**src/rtl/sevenseg_pkg.sv**
```systemverilog
// Shared constants, FSM state type and helpers for the seven-segment display driver.
package sevenseg_pkg;

   // Active-low segment patterns, bit order g..a
   localparam logic [6:0] SEG_BLANK = 7'h7F;
   localparam logic [6:0] SEG_DASH  = 7'b011_1111;

   // Binary-to-BCD converter states
   typedef enum logic {
      IDLE = 1'b0,
      CONV = 1'b1
   } conv_state_t;

   // Largest unsigned value that fits in n decimal digits: 10^n - 1
   function automatic logic [31:0] max_dec(input int n);
      logic [31:0] p;
      p = 32'd1;
      for (int k = 0; k < n; k++) begin
         p = p * 32'd10;
      end
      return p - 32'd1;
   endfunction

endpackage

```
**src/rtl/sevenseg_digit.sv**
```systemverilog
// Combinational nibble to active-low seven-segment decoder (g..a).
module sevenseg_digit
   import sevenseg_pkg::*;
(
   input  logic [3:0] nibble,
   output logic [6:0] seg
);

   // Hex glyph lookup; upper-case A, C, E, F and lower-case b, d
   always_comb begin
      seg = SEG_BLANK;
      case (nibble)
         4'h0: seg = 7'b100_0000;
         4'h1: seg = 7'b111_1001;
         4'h2: seg = 7'b010_0100;
         4'h3: seg = 7'b011_0000;
         4'h4: seg = 7'b001_1001;
         4'h5: seg = 7'b001_0010;
         4'h6: seg = 7'b000_0010;
         4'h7: seg = 7'b111_1000;
         4'h8: seg = 7'b000_0000;
         4'h9: seg = 7'b001_0000;
         4'hA: seg = 7'b000_1000;
         4'hB: seg = 7'b000_0011;
         4'hC: seg = 7'b100_0110;
         4'hD: seg = 7'b010_0001;
         4'hE: seg = 7'b000_0110;
         4'hF: seg = 7'b000_1110;
         default: seg = SEG_BLANK;
      endcase
   end

endmodule

```
**src/rtl/sevenseg_display.sv**
```systemverilog
// Multi-digit seven-segment driver: latches a written value and shows it as hex
// or as unsigned decimal (sequential shift-add-3 conversion), with leading-zero
// blanking, overflow dashes and whole-display blinking.
module sevenseg_display
   import sevenseg_pkg::*;
#(
   parameter int NDIGITS   = 6,
   parameter int BLINK_DIV = 25_000_000
)
(
   input  logic                   clock,
   input  logic                   resetn,
   input  logic                   wr_en,
   input  logic [4*NDIGITS-1:0]   wr_data,
   input  logic                   dec_mode,
   input  logic                   blank_lz,
   input  logic                   blink_en,
   output logic                   busy,
   output logic [7*NDIGITS-1:0]   hex_out
);

   localparam int W     = 4 * NDIGITS;
   localparam int CNT_W = $clog2(W);
   localparam int BLK_W = $clog2(BLINK_DIV);

   localparam logic [32:0]      MAX_VAL  = {1'b0, max_dec(NDIGITS)};
   localparam logic [CNT_W-1:0] LAST_BIT = CNT_W'(W - 1);
   localparam logic [BLK_W-1:0] LAST_BLK = BLK_W'(BLINK_DIV - 1);

   conv_state_t        state, state_next;
   logic [W-1:0]       disp, disp_next;
   logic               ovf, ovf_next;
   logic [CNT_W-1:0]   bit_cnt, bit_cnt_next;
   // Combined {bcd, binary} shift register; bcd in the upper half
   logic [2*W-1:0]     shift, shift_next;
   logic [2*W-1:0]     shift_adj;
   logic [2*W-1:0]     shift_rot;
   logic [W-1:0]       bcd_adj;
   logic               wr_too_big;

   logic [BLK_W-1:0]   blink_cnt;
   logic               phase;
   logic               blink_off;
   logic [NDIGITS-1:0] lz_blank;

   assign wr_too_big = (33'(wr_data) > MAX_VAL);
   assign busy       = (state == CONV);

   // Add-3 correction of every BCD nibble that is 5 or more
   generate
      for (genvar gi = 0; gi < NDIGITS; gi++) begin : g_adj
         logic [3:0] nib;
         assign nib = shift[W + 4*gi +: 4];
         assign bcd_adj[4*gi +: 4] = (nib >= 4'd5) ? (nib + 4'd3) : nib;
      end
   endgenerate

   // The shift is done as a rotate of the whole register: the bit leaving the
   // top BCD digit lands in the spent low binary bit, where it is never read.
   assign shift_adj = {bcd_adj, shift[W-1:0]};
   assign shift_rot = {shift_adj[2*W-2:0], shift_adj[2*W-1]};

   // Converter state and display/overflow registers
   always_ff @(posedge clock or negedge resetn) begin
      if (!resetn) begin
         state   <= IDLE;
         disp    <= '0;
         ovf     <= 1'b0;
         bit_cnt <= '0;
         shift   <= '0;
      end else begin
         state   <= state_next;
         disp    <= disp_next;
         ovf     <= ovf_next;
         bit_cnt <= bit_cnt_next;
         shift   <= shift_next;
      end
   end

   // Next-state: accept writes in IDLE, run exactly W shift-add-3 steps in CONV
   always_comb begin
      state_next   = state;
      disp_next    = disp;
      ovf_next     = ovf;
      bit_cnt_next = bit_cnt;
      shift_next   = shift;
      case (state)
         IDLE: begin
            if (wr_en) begin
               if (!dec_mode) begin
                  disp_next = wr_data;
                  ovf_next  = 1'b0;
               end else if (wr_too_big) begin
                  ovf_next  = 1'b1;
               end else begin
                  state_next   = CONV;
                  bit_cnt_next = '0;
                  shift_next   = {{W{1'b0}}, wr_data};
               end
            end
         end
         CONV: begin
            shift_next   = shift_rot;
            bit_cnt_next = bit_cnt + CNT_W'(1);
            if (bit_cnt == LAST_BIT) begin
               disp_next  = shift_rot[2*W-1:W];
               ovf_next   = 1'b0;
               state_next = IDLE;
            end
         end
         default: state_next = IDLE;
      endcase
   end

   // Blink timebase: counter and phase held at zero while blinking is disabled
   always_ff @(posedge clock or negedge resetn) begin
      if (!resetn) begin
         blink_cnt <= '0;
         phase     <= 1'b0;
      end else if (!blink_en) begin
         blink_cnt <= '0;
         phase     <= 1'b0;
      end else if (blink_cnt == LAST_BLK) begin
         blink_cnt <= '0;
         phase     <= ~phase;
      end else begin
         blink_cnt <= blink_cnt + BLK_W'(1);
      end
   end

   assign blink_off = blink_en & phase;

   // Leading-zero mask: blank zero digits from the top until the first nonzero
   always_comb begin
      logic lead;
      lz_blank = '0;
      lead     = blank_lz & ~ovf;
      for (int i = NDIGITS - 1; i >= 1; i--) begin
         if (disp[4*i +: 4] != 4'd0) begin
            lead = 1'b0;
         end
         lz_blank[i] = lead;
      end
   end

   // Per-digit decode and output priority: blink > dash > blank > glyph
   generate
      for (genvar gi = 0; gi < NDIGITS; gi++) begin : g_digit
         logic [6:0] seg;
         sevenseg_digit u_digit (
            .nibble (disp[4*gi +: 4]),
            .seg    (seg)
         );
         assign hex_out[7*gi +: 7] = blink_off    ? SEG_BLANK :
                                     ovf          ? SEG_DASH  :
                                     lz_blank[gi] ? SEG_BLANK : seg;
      end
   endgenerate

endmodule

```
**config.mk**
```make
export PLATFORM = ihp-sg13g2
export DESIGN_NAME = sevenseg_display
export DESIGN_NICKNAME = d
export VERILOG_FILES = /design/src/rtl/sevenseg_pkg.sv /design/src/rtl/sevenseg_digit.sv /design/src/rtl/sevenseg_display.sv
export SDC_FILE = /design/constraint.sdc
export NUM_CORES = 1
export LEC_CHECK = 0
export BUFFER_PORTS_ARGS = -buffer_cell sg13g2_buf_2
export CORE_ASPECT_RATIO = 1.1
export CORE_UTILIZATION = 52
export DETAILED_ROUTE_END_ITERATION = 7
export PLACE_DENSITY_LB_ADDON = 0.1
export SYNTH_ARGS = -nofsm -noshare
export SYNTH_HDL_FRONTEND = slang
export SYNTH_HIERARCHICAL = 1
export SYNTH_SLANG_ARGS = --single-unit
```
**constraint.sdc**
```tcl
create_clock -name clock -period 2.89 [get_ports clock]
set_input_delay 0.4335 -clock clock [delete_from_list [all_inputs] [get_ports clock]]
set_output_delay 0.4335 -clock clock [all_outputs]
set_load 0.05 [all_outputs]
```
==> flow_metrics.tcl, run 1 <==
set metrics [dict create \
    drive_gt1_share_pct 12.2 \
    layout_min_cycle_time_ps 2150 \
    p_int_mw 4.85 \
    drc 0 \
    ir_worst_vdd_v 0.00878 \
    start_util_pct 53.8 \
    path_class "reg2out" \
    yosysWarnings 9 \
    min_from "shift[21]$_DFFE_PN0P_" \
    hold_end "shift[22]$_DFFE_PN0P_" \
    taps 0 \
    cts_made_buffers 17 \
    antenna_found_initial 0 \
    clock-root-buffer "buf_8" \
    clock_tree.buffer_depth 2 \
    grt_overflow 0 \
    rsz0062_at_grt "no" \
    post_cts_resized 0 \
    worstSkewPairLatency_ps 300 \
    worst_pin_slew_ps 359 \
    drv_fanout 1 \
    finalSetupTns_ps 0 \
    cap_violations 0 \
    die_area_sq_mm 0.0365 \
    synthDistinctLibCells 36 \
    seqPwrFrac_pct 38.2 \
    fin_ws_ps 741 \
    cts.clk_slew.worst_paths_ps 30 \
    cp_cell_sequence "nor4_1, nand4_1, nand2b_2, o21ai_1, or2_1, buf_2" \
    dr.pass1.iters 4 \
    critPathCaptureType "output pin" \
    drt_iter0_drc 390 \
    hold_buffers 0 \
    routabilityCongestion 0.543 \
    clkPwrFrac_pct 16.1 \
    ant_nets 0 \
    p_per_area_mw_per_mm2 568 \
    ctsHtreeMaxLevel 4 \
    crit_path_start_kind "flop" \
    crit_buf_inv 1 \
    status "finished, violations left" \
    rr_endpoint "blink_cnt[18]$_DFF_PN0_" \
    syn-cell-area_sq_mm 0.0127 \
    skew_ps 9.84 \
    synth-seq-cells 105 \
    syn_avg_cell_area_sq_um 15.1 \
    min_path_type "reg2reg" \
    hold_violations 0 \
    first_global_vias 5981 \
    synth_flop_cell "dfrbpq_1" \
    avgRoutedWirePerCell_microns 24.5 \
    cp_slowest_stage_delay_ps 280 \
    slew_violations 0 \
    layout_commonest_cell "dfrbpq_1" \
    track_usage_pct 8.59 \
    num_vias 6095 \
    place_ws_ps 909 \
    clock_sinks 105 \
    cp_data_arrival_time_ps 1720 \
    reg2reg_depth 5 \
    grt_max_degree 17 \
    whs_path_depth 2 \
    reg2reg_setup_slack_ps 1450 \
    p_leak_nw 692 \
    die_y_microns 199 \
    comb_power_share_pct 45.7 \
    synthCells 838 \
    cp.required_ps 2460 \
    diodes 0 \
    viasPerCell 6.37 \
    drt_wl_total_microns 23400 \
    critPathTopFamily "simple AND/OR/NAND/NOR gates" \
    row_count 42 \
    io_buffers 72 \
    mostFrequentLayoutCells "dfrbpq_1 (105), o21ai_1 (87), buf_1 (78), nand2_1 (75), buf_2 (73)" \
    slew_headroom_pct 85.7 \
    grt_pass1_wl_microns 37100 \
    hpwl_microns 18600 \
    cpMaxStageDelayCell "o21ai_1" \
    cts_post_setup_buffers_inserted 0 \
    swShare_pct 38.0 \
    io_pins 73 \
    setup_viol 0 \
    tritoncts "built" \
    core_sq_mm 0.0235 \
    syn-num-nets 868 \
    timing.fmax_ghz 0.465 \
    layout.nets 982 \
    min_period_over_period_pct 74.4 \
    syn_to_final_growth_pct 8.73 \
    die_width_microns 184 \
    timing.rr.start "blink_cnt[1]$_DFF_PN0_" \
    violations "fanout limit" \
    switchingPower_mw 2.97 \
    yosysSeqAreaShare_pct 40.6 \
    worstPathMaxFanout 8 \
]
[synthesized netlist by cell type (3+ instances only)]
library cell	instances	area share (%)
xnor2_1	23	2.6
buf_1	20	1.1
nand2_1	75	4.3
buf_2	10	0.72
nor2b_1	41	2.9
and2_1	34	2.4
dfrbpq_1	105	41
buf_4	3	0.34
buf_8	19	3.5
or2_1	34	2.4
nor3_1	13	0.93
inv_8	3	0.43
a21o_1	32	3.2
inv_1	50	2.1
nand3_1	39	2.8
nor2b_2	12	1.2
nor3_2	5	0.64
o21ai_1	87	6.2
nor4_2	4	0.69
nand2b_1	33	2.4
mux2_1	22	3.1
and4_1	6	0.69
nor2_1	45	2.6
a21oi_1	43	3.1
a22oi_1	25	2.1
xor2_1	13	1.5
buf_16	4	1.4
a221oi_1	9	1.0
nor4_1	10	0.86
nand4_1	13	1.1
[power groups by stage]
stage	logic, mW	clock network, mW	registers, mW
after floorplan	3.02	0	2.93
after global placement	3.50	0	2.98
after detailed placement	3.58	0	3.00
after CTS	3.59	1.28	2.99
after global routing	3.87	1.33	3.04
final	3.58	1.26	2.99
[how the worst max path moves through the flow]
| stage | slack, ps | startpoint | endpoint | cells after the start |
|---|---|---|---|---|
| after floorplan | 1140 | blink_en | hex_out[35] | 5 |
| after global placement | 980 | blank_lz | hex_out[8] | 7 |
| after detailed placement | 910 | blank_lz | hex_out[7] | 7 |
| after CTS | 690 | disp[12]$_DFFE_PN0P_ | hex_out[7] | 6 |
| after global routing | 550 | disp[15]$_DFFE_PN0P_ | hex_out[7] | 6 |
| final | 740 | disp[12]$_DFFE_PN0P_ | hex_out[7] | 6 |
[worst reg2reg max path: stages, from the launching register on]
cell      delay (ps)
dfrbpq_1         230
nand4_1          300
nor4_2           390
nand4_1          210
xor2_1           130
nor2_1            60
[stage by stage]
step                power, mW  hold WS [ps]  cell area [sq um]  instances  utilization (%)
finish                   7.82           287              13800        957             58.5
global route             8.24           299              13800        957             58.5
CTS                      7.86           293              13800        957             58.5
detailed placement       6.58           280              13000        933             55.2
global placement         6.49           275              13000        933             55.2
floorplan                5.95           268              12700        838                -
[state kept, by name, summed over array words and instances, names as in the netlist]
register,flops
shift,48
blink_cnt,25
phase,1
busy,1
bit_cnt,5
disp,24
ovf,1
[area by class of cell]
class,instances,area (sq um)
clock buffer,17,749
multi-input combinational,623,6290
clock inverter,7,38.1
fill,1281,9760
timing repair buffer,151,1230
sequential,105,5140
inverter,54,334
[routing by layer]
layer,vias up,wire [microns],global-route usage (%)
Metal5,-,24,0
Metal1,3164,-,-
Metal4,4,533,0
Metal3,128,10700,13.9
Metal2,2799,12200,21.2
[cells by family (layout without fill, tap and decap cells)]
family          count (synthesis)  count (layout)  synth area share [%]
buf+inv                       110             229                  9.80
mux                            23              23                  3.45
xor+xnor                       36              36                  4.12
compound gates                196             196                  15.7
flops                         105             105                  40.6
simple gates                  368             368                  26.4
(Power assumes the default switching activity.)
==> run 2: changes to the inputs <==
==> constraint.sdc (replaced) <==
create_clock -name clock -period 2.2 [get_ports clock]
set_input_delay 0.33 -clock clock [delete_from_list [all_inputs] [get_ports clock]]
set_output_delay 0.33 -clock clock [all_outputs]
set_load 0.05 [all_outputs]
==> run 2 against run 1 <==
  * The flow still finishes with violations (fanout limit)
  * Global-route usage increased by 0.25 points
  * Setup slack got worse by 460 ps
  * Flip-flop and latch count unchanged
  * Highest routed layer unchanged
  * First-iteration DRC count decreased by 9.5%
==> flow_metrics.tcl, run 2 (same netlist as run 1, synthesis figures left out) <==
set metrics [dict create \
    routabilityCongestion 0.544 \
    slew_violations 0 \
    dr.max_layer_used "Metal5" \
    start_util_pct 53.8 \
    clock_sinks 105 \
    worstPathMaxFanout 6 \
    p_per_area_mw_per_mm2 743 \
    wl_metal4_microns 654 \
    viasPerCell 6.30 \
    reg2reg_depth 7 \
    status "finished, violations left" \
    drv_fanout 1 \
    clock_tree.buffer_depth 2 \
    cp_data_arrival_time_ps 1590 \
    diodes 0 \
    setup_viol 0 \
    fin_cells 961 \
    cp_cell_sequence "nor4_1, nand4_1, nand2b_2, o21ai_1, buf_2, or2_1, buf_2" \
    metal3_length_microns 10700 \
    finalSetupTns_ps 0 \
    tritoncts "built" \
    num_vias 6050 \
    critPathCaptureType "output pin" \
    drt_wl_total_microns 23800 \
    reg.largest.list "shift (48), blink_cnt (25), disp (24)" \
    whs_path_depth 2 \
    io_pins 73 \
    worstSkewPairLatency_ps 300 \
    mostFrequentLayoutCells "dfrbpq_1 (105), o21ai_1 (87), buf_1 (81), nand2_1 (75), buf_2 (74)" \
    seqPwrFrac_pct 38.4 \
    layout.nets 986 \
    switchingPower_mw 3.89 \
    comb_power_share_pct 45.7 \
    drc 0 \
    drt_iter0_drc 353 \
    die_width_microns 184 \
    ant_nets 0 \
    grt_pass1_wl_microns 38300 \
    startpoint "disp[15]$_DFFE_PN0P_" \
    layout_min_cycle_time_ps 1920 \
    cap_violations 0 \
    cp.required_ps 1870 \
    drive_gt1_share_pct 12.3 \
    largest_register_ffs 48 \
    rr_endpoint "disp[16]$_DFFE_PN0P_" \
    violations "fanout limit" \
    rsz0062_at_grt "no" \
    cpMaxStageDelayCell "dfrbpq_1" \
    skew_ps 7.84 \
    avgRoutedWirePerCell_microns 24.7 \
    ctsHtreeMaxLevel 4 \
    row_count 42 \
    reg2reg_setup_slack_ps 650 \
    min_period_over_period_pct 87.4 \
    dp.cells 936 \
    p_int_mw 6.38 \
    timing.fmax_ghz 0.520 \
    slew_headroom_pct 85.3 \
    io_buffers 72 \
    grt_overflow 0 \
    track_usage_pct 8.84 \
    timing.rr.start "busy$_DFF_PN0_" \
    wl_metal2_microns 12400 \
    cts.clk_slew.worst_paths_ps 30 \
    worst_pin_slew_ps 369 \
    clkPwrFrac_pct 15.9 \
    dr.pass1.iters 4 \
    clock-root-buffer "buf_8" \
    die_y_microns 199 \
    layout_commonest_cell "dfrbpq_1" \
    min_path_type "in2reg" \
    hold_violations 0 \
    hpwl_microns 18800 \
    path_class "reg2out" \
    endpoint "hex_out[11]" \
    antenna_found_initial 0 \
    taps 0 \
    cp_slowest_stage_delay_ps 220 \
    cts_made_buffers 17 \
    regMostFlops "shift" \
    ir_worst_vdd_v 0.0120 \
    p_leak_nw 682 \
    crit_path_start_kind "flop" \
    core_sq_mm 0.0235 \
    swShare_pct 37.9 \
    grt_max_degree 17 \
    syn_to_final_growth_pct 8.97 \
    first_global_vias 6167 \
    die_area_sq_mm 0.0365 \
    crit_top_cell "buf_2" \
]
[run 2: cell count changes in the layout (fill, tap and decap cells not counted), sizes merged]
cell	delta
buf	+4
[run 2: stage by stage]
step | hold WS (ps) | worst slack, ps | utilization, % | total power, mW | area (sq um)
after floorplan | 268 | 662 | - | 7.81 | 12700
after global placement | 276 | 487 | 55.3 | 8.51 | 13000
after detailed placement | 284 | 449 | 55.3 | 8.65 | 13000
after CTS | 234 | 113 | 58.6 | 10.3 | 13800
after global routing | 239 | 80.5 | 58.7 | 10.8 | 13800
final | 252 | 276 | 58.7 | 10.3 | 13800
[run 2: timing repair]
item                                    in CTS  in global routing
setup buffers                                0                  1
hold buffers                                 0                  0
resized for setup                            0                  0
endpoints found under the setup margin       0                  6
[run 2: per-layer routing]
layer   vias to the layer above  GRT usage, %
Metal2                     2755          22.0
Metal4                        3             0
Metal3                      117          14.2
Metal1                     3175             -
Metal5                        -             0
[run 2: worst min-delay path by stage]
stage                                startpoint                endpoint  slack [ps]
after CTS                              blink_en  blink_cnt[1]$_DFF_PN0_         230
after detailed placement  shift[20]$_DFFE_PN0P_   shift[21]$_DFFE_PN0P_         280
after floorplan           shift[19]$_DFFE_PN0P_   shift[20]$_DFFE_PN0P_         270
after global routing                   blink_en  blink_cnt[3]$_DFF_PN0_         240
final                                  blink_en  blink_cnt[1]$_DFF_PN0_         250
after global placement    shift[21]$_DFFE_PN0P_   shift[22]$_DFFE_PN0P_         280
[run 2: area by class of cell]
cell class	count	area [sq um]
fill	1302	9730
multi-input combinational	623	6290
sequential	105	5140
timing repair buffer	155	1260
clock buffer	17	749
inverter	54	334
clock inverter	7	38.1
[run 2: worst max-delay path: cells and delay by family (launching register included)]
family / cells / cell delay (ps)
AND/OR/NAND/NOR: 4 / 690
buffers and inverters: 2 / 270
AO/OA/AOI/OAI: 1 / 120
flip-flops: 1 / 220
[run 2: power groups by stage]
stage,clock [mW],sequential [mW],combinational [mW]
after floorplan,0,3.85,3.96
after global placement,0,3.92,4.59
after detailed placement,0,3.95,4.69
after CTS,1.66,3.94,4.70
after global routing,1.74,4.02,5.09
final,1.64,3.94,4.70
==> run 3: changes to the inputs <==
--- a/config.mk
+++ b/config.mk
@@ -5,12 +5,15 @@
 export SDC_FILE = /design/constraint.sdc
 export NUM_CORES = 1
 export LEC_CHECK = 0
+export ABC_AREA = 0
 export BUFFER_PORTS_ARGS = -buffer_cell sg13g2_buf_2
 export CORE_ASPECT_RATIO = 1.1
 export CORE_UTILIZATION = 52
+export CTS_BUF_LIST = sg13g2_buf_16
 export DETAILED_ROUTE_END_ITERATION = 7
 export PLACE_DENSITY_LB_ADDON = 0.1
 export SYNTH_ARGS = -nofsm -noshare
 export SYNTH_HDL_FRONTEND = slang
 export SYNTH_HIERARCHICAL = 1
 export SYNTH_SLANG_ARGS = --single-unit
+export TNS_END_PERCENT = 5
==> run 3 against run 2 <==
  * The flow still finishes with violations (fanout limit)
  * Routed wire length grew 0.14%
  * Sequential share of layout area is essentially flat
  * Hold slack gained 36 ps
  * Clock-buffer cell count is the same
  * Maximum frequency shrank 2.7%
  * Setup slack lost 54 ps
  * Critical endpoint unchanged
  * Largest cell class unchanged
  * Largest power group unchanged
==> flow_metrics.tcl, run 3 (same netlist as run 1, synthesis figures left out) <==
set metrics [dict create \
    min_path_type "reg2reg" \
    die_y_microns 199 \
    cp.required_ps 1870 \
    reg.largest.list "shift (48), blink_cnt (25), disp (24)" \
    min_from "shift[20]$_DFFE_PN0P_" \
    die_width_microns 184 \
    critPathCaptureType "output pin" \
    grt_overflow 0 \
    ctsHtreeMaxLevel 4 \
    clock_sinks 105 \
    finalSetupTns_ps 0 \
    switchingPower_mw 3.90 \
    mostFrequentLayoutCells "dfrbpq_1 (105), o21ai_1 (87), buf_1 (81), nand2_1 (75), buf_2 (73)" \
    seqPwrFrac_pct 38.3 \
    grt_pass1_wl_microns 38300 \
    hold_violations 0 \
    cts_post_setup_buffers_inserted 0 \
    antenna_found_initial 0 \
    dr.pass1.iters 4 \
    clock-root-buffer "buf_16" \
    ir_worst_vdd_v 0.0184 \
    tritoncts "built" \
    worstPathMaxFanout 6 \
    cts_made_buffers 17 \
    drt_iter0_drc 331 \
    diodes 0 \
    first_global_vias 6184 \
    reg2reg_depth 7 \
    timing.fmax_ghz 0.506 \
    nFillCells 1299 \
    grt_max_degree 17 \
    die_area_sq_mm 0.0365 \
    place_area_sq_mm 0.0130 \
    layout.nets 985 \
    rsz0062_at_grt "no" \
    status "finished, violations left" \
    slew_violations 0 \
    regMostFlops "shift" \
    min_period_over_period_pct 89.9 \
    slew_headroom_pct 85.3 \
    hold_end "shift[21]$_DFFE_PN0P_" \
    worstSkewPairLatency_ps 220 \
    path_class "reg2out" \
    fin_area_sq_mm 0.0138 \
    avgRoutedWirePerCell_microns 24.8 \
    num_vias 6082 \
    syn_to_final_growth_pct 9.07 \
    rr_endpoint "disp[16]$_DFFE_PN0P_" \
    clock_tree.buffer_depth 2 \
    post_cts_resized 0 \
    row_count 42 \
    p_int_mw 6.40 \
    drv_fanout 1 \
    crit_path_start_kind "flop" \
    drive_gt1_share_pct 12.2 \
    ant_nets 0 \
    wl_metal4_microns 551 \
    cpMaxStageDelayCell "o21ai_1" \
    metal3_length_microns 10700 \
    routabilityCongestion 0.544 \
    clkPwrFrac_pct 16.2 \
    viasPerCell 6.34 \
    whs_path_depth 2 \
    layout_min_cycle_time_ps 1980 \
    cp_slowest_stage_delay_ps 280 \
    hpwl_microns 18800 \
    cp_cell_sequence "nor4_1, nand4_1, nand2b_2, o21ai_1, or2_1, buf_2" \
    reg2reg_setup_slack_ps 660 \
    p_per_area_mw_per_mm2 745 \
    hold_buffers 0 \
    drt_wl_total_microns 23800 \
    io_pins 73 \
    taps 0 \
    cp_data_arrival_time_ps 1650 \
    violations "fanout limit" \
    timing.rr.start "busy$_DFF_PN0_" \
    setup_viol 0 \
    wl_metal2_microns 12500 \
    largest_register_ffs 48 \
    comb_power_share_pct 45.5 \
    layout_commonest_cell "dfrbpq_1" \
    swShare_pct 37.9 \
    io_buffers 72 \
    core_sq_mm 0.0235 \
    start_util_pct 53.8 \
    track_usage_pct 8.84 \
    worst_pin_slew_ps 368 \
    cts.clk_slew.worst_paths_ps 30 \
    multi_input_area_sq_mm 0.00629 \
    drc 0 \
    skew_ps 5.34 \
    cap_violations 0 \
    p_leak_nw 682 \
    seqCellArea_sq_mm 0.00514 \
]
-- run 3: worst max-delay path: cells and delay by family (launching register included) --
kind,cells,cell delay [ps]
compound gates,1,280
buf+inv,1,150
flops,1,220
simple gates,4,780
-- run 3: per-layer routing --
layer	share of wire, %	track usage [%]	vias to the layer above
Metal5	0.15	0	-
Metal4	2.3	0.0246	3
Metal3	45	14.3	110
Metal2	53	21.9	2792
Metal1	-	-	3177
-- run 3: layout make-up --
type / count / share of cell area, %
Multi-Input combinational cell: 623 / 45.5
Sequential cell: 105 / 37.2
Timing Repair Buffer: 154 / 9.04
Clock buffer: 17 / 5.58
Inverter: 54 / 2.41
Clock inverter: 7 / 0.276
-- run 3: power by group through the flow --
stage                     logic, mW  registers, mW  clock network (mW)
after floorplan                3.96           3.85                   0
after global placement         4.59           3.92                   0
after detailed placement       4.69           3.95                   0
after CTS                      4.71           3.94                1.69
after global routing           5.09           4.02                1.76
final                          4.69           3.94                1.67
-- run 3: worst max path at each step --
stage	start	endpoint	slack, ps	cells past startpoint
after CTS	disp[15]$_DFFE_PN0P_	hex_out[11]	200	6
after global routing	disp[15]$_DFFE_PN0P_	hex_out[11]	60	6
after floorplan	blink_en	hex_out[35]	660	5
after detailed placement	disp[15]$_DFFE_PN0P_	hex_out[11]	450	6
final	disp[15]$_DFFE_PN0P_	hex_out[11]	220	6
after global placement	blank_lz	hex_out[8]	490	7
-- run 3: through the flow --
stage | worst slack [ps] | hold slack (ps) | power (mW) | utilization (%) | instances
after floorplan | 662 | 268 | 7.81 | - | 838
final | 222 | 289 | 10.3 | 58.7 | 960
after detailed placement | 449 | 284 | 8.65 | 55.3 | 936
after global placement | 487 | 276 | 8.51 | 55.3 | 936
after global routing | 61.2 | 317 | 10.9 | 58.7 | 960
after CTS | 201 | 291 | 10.3 | 58.7 | 960
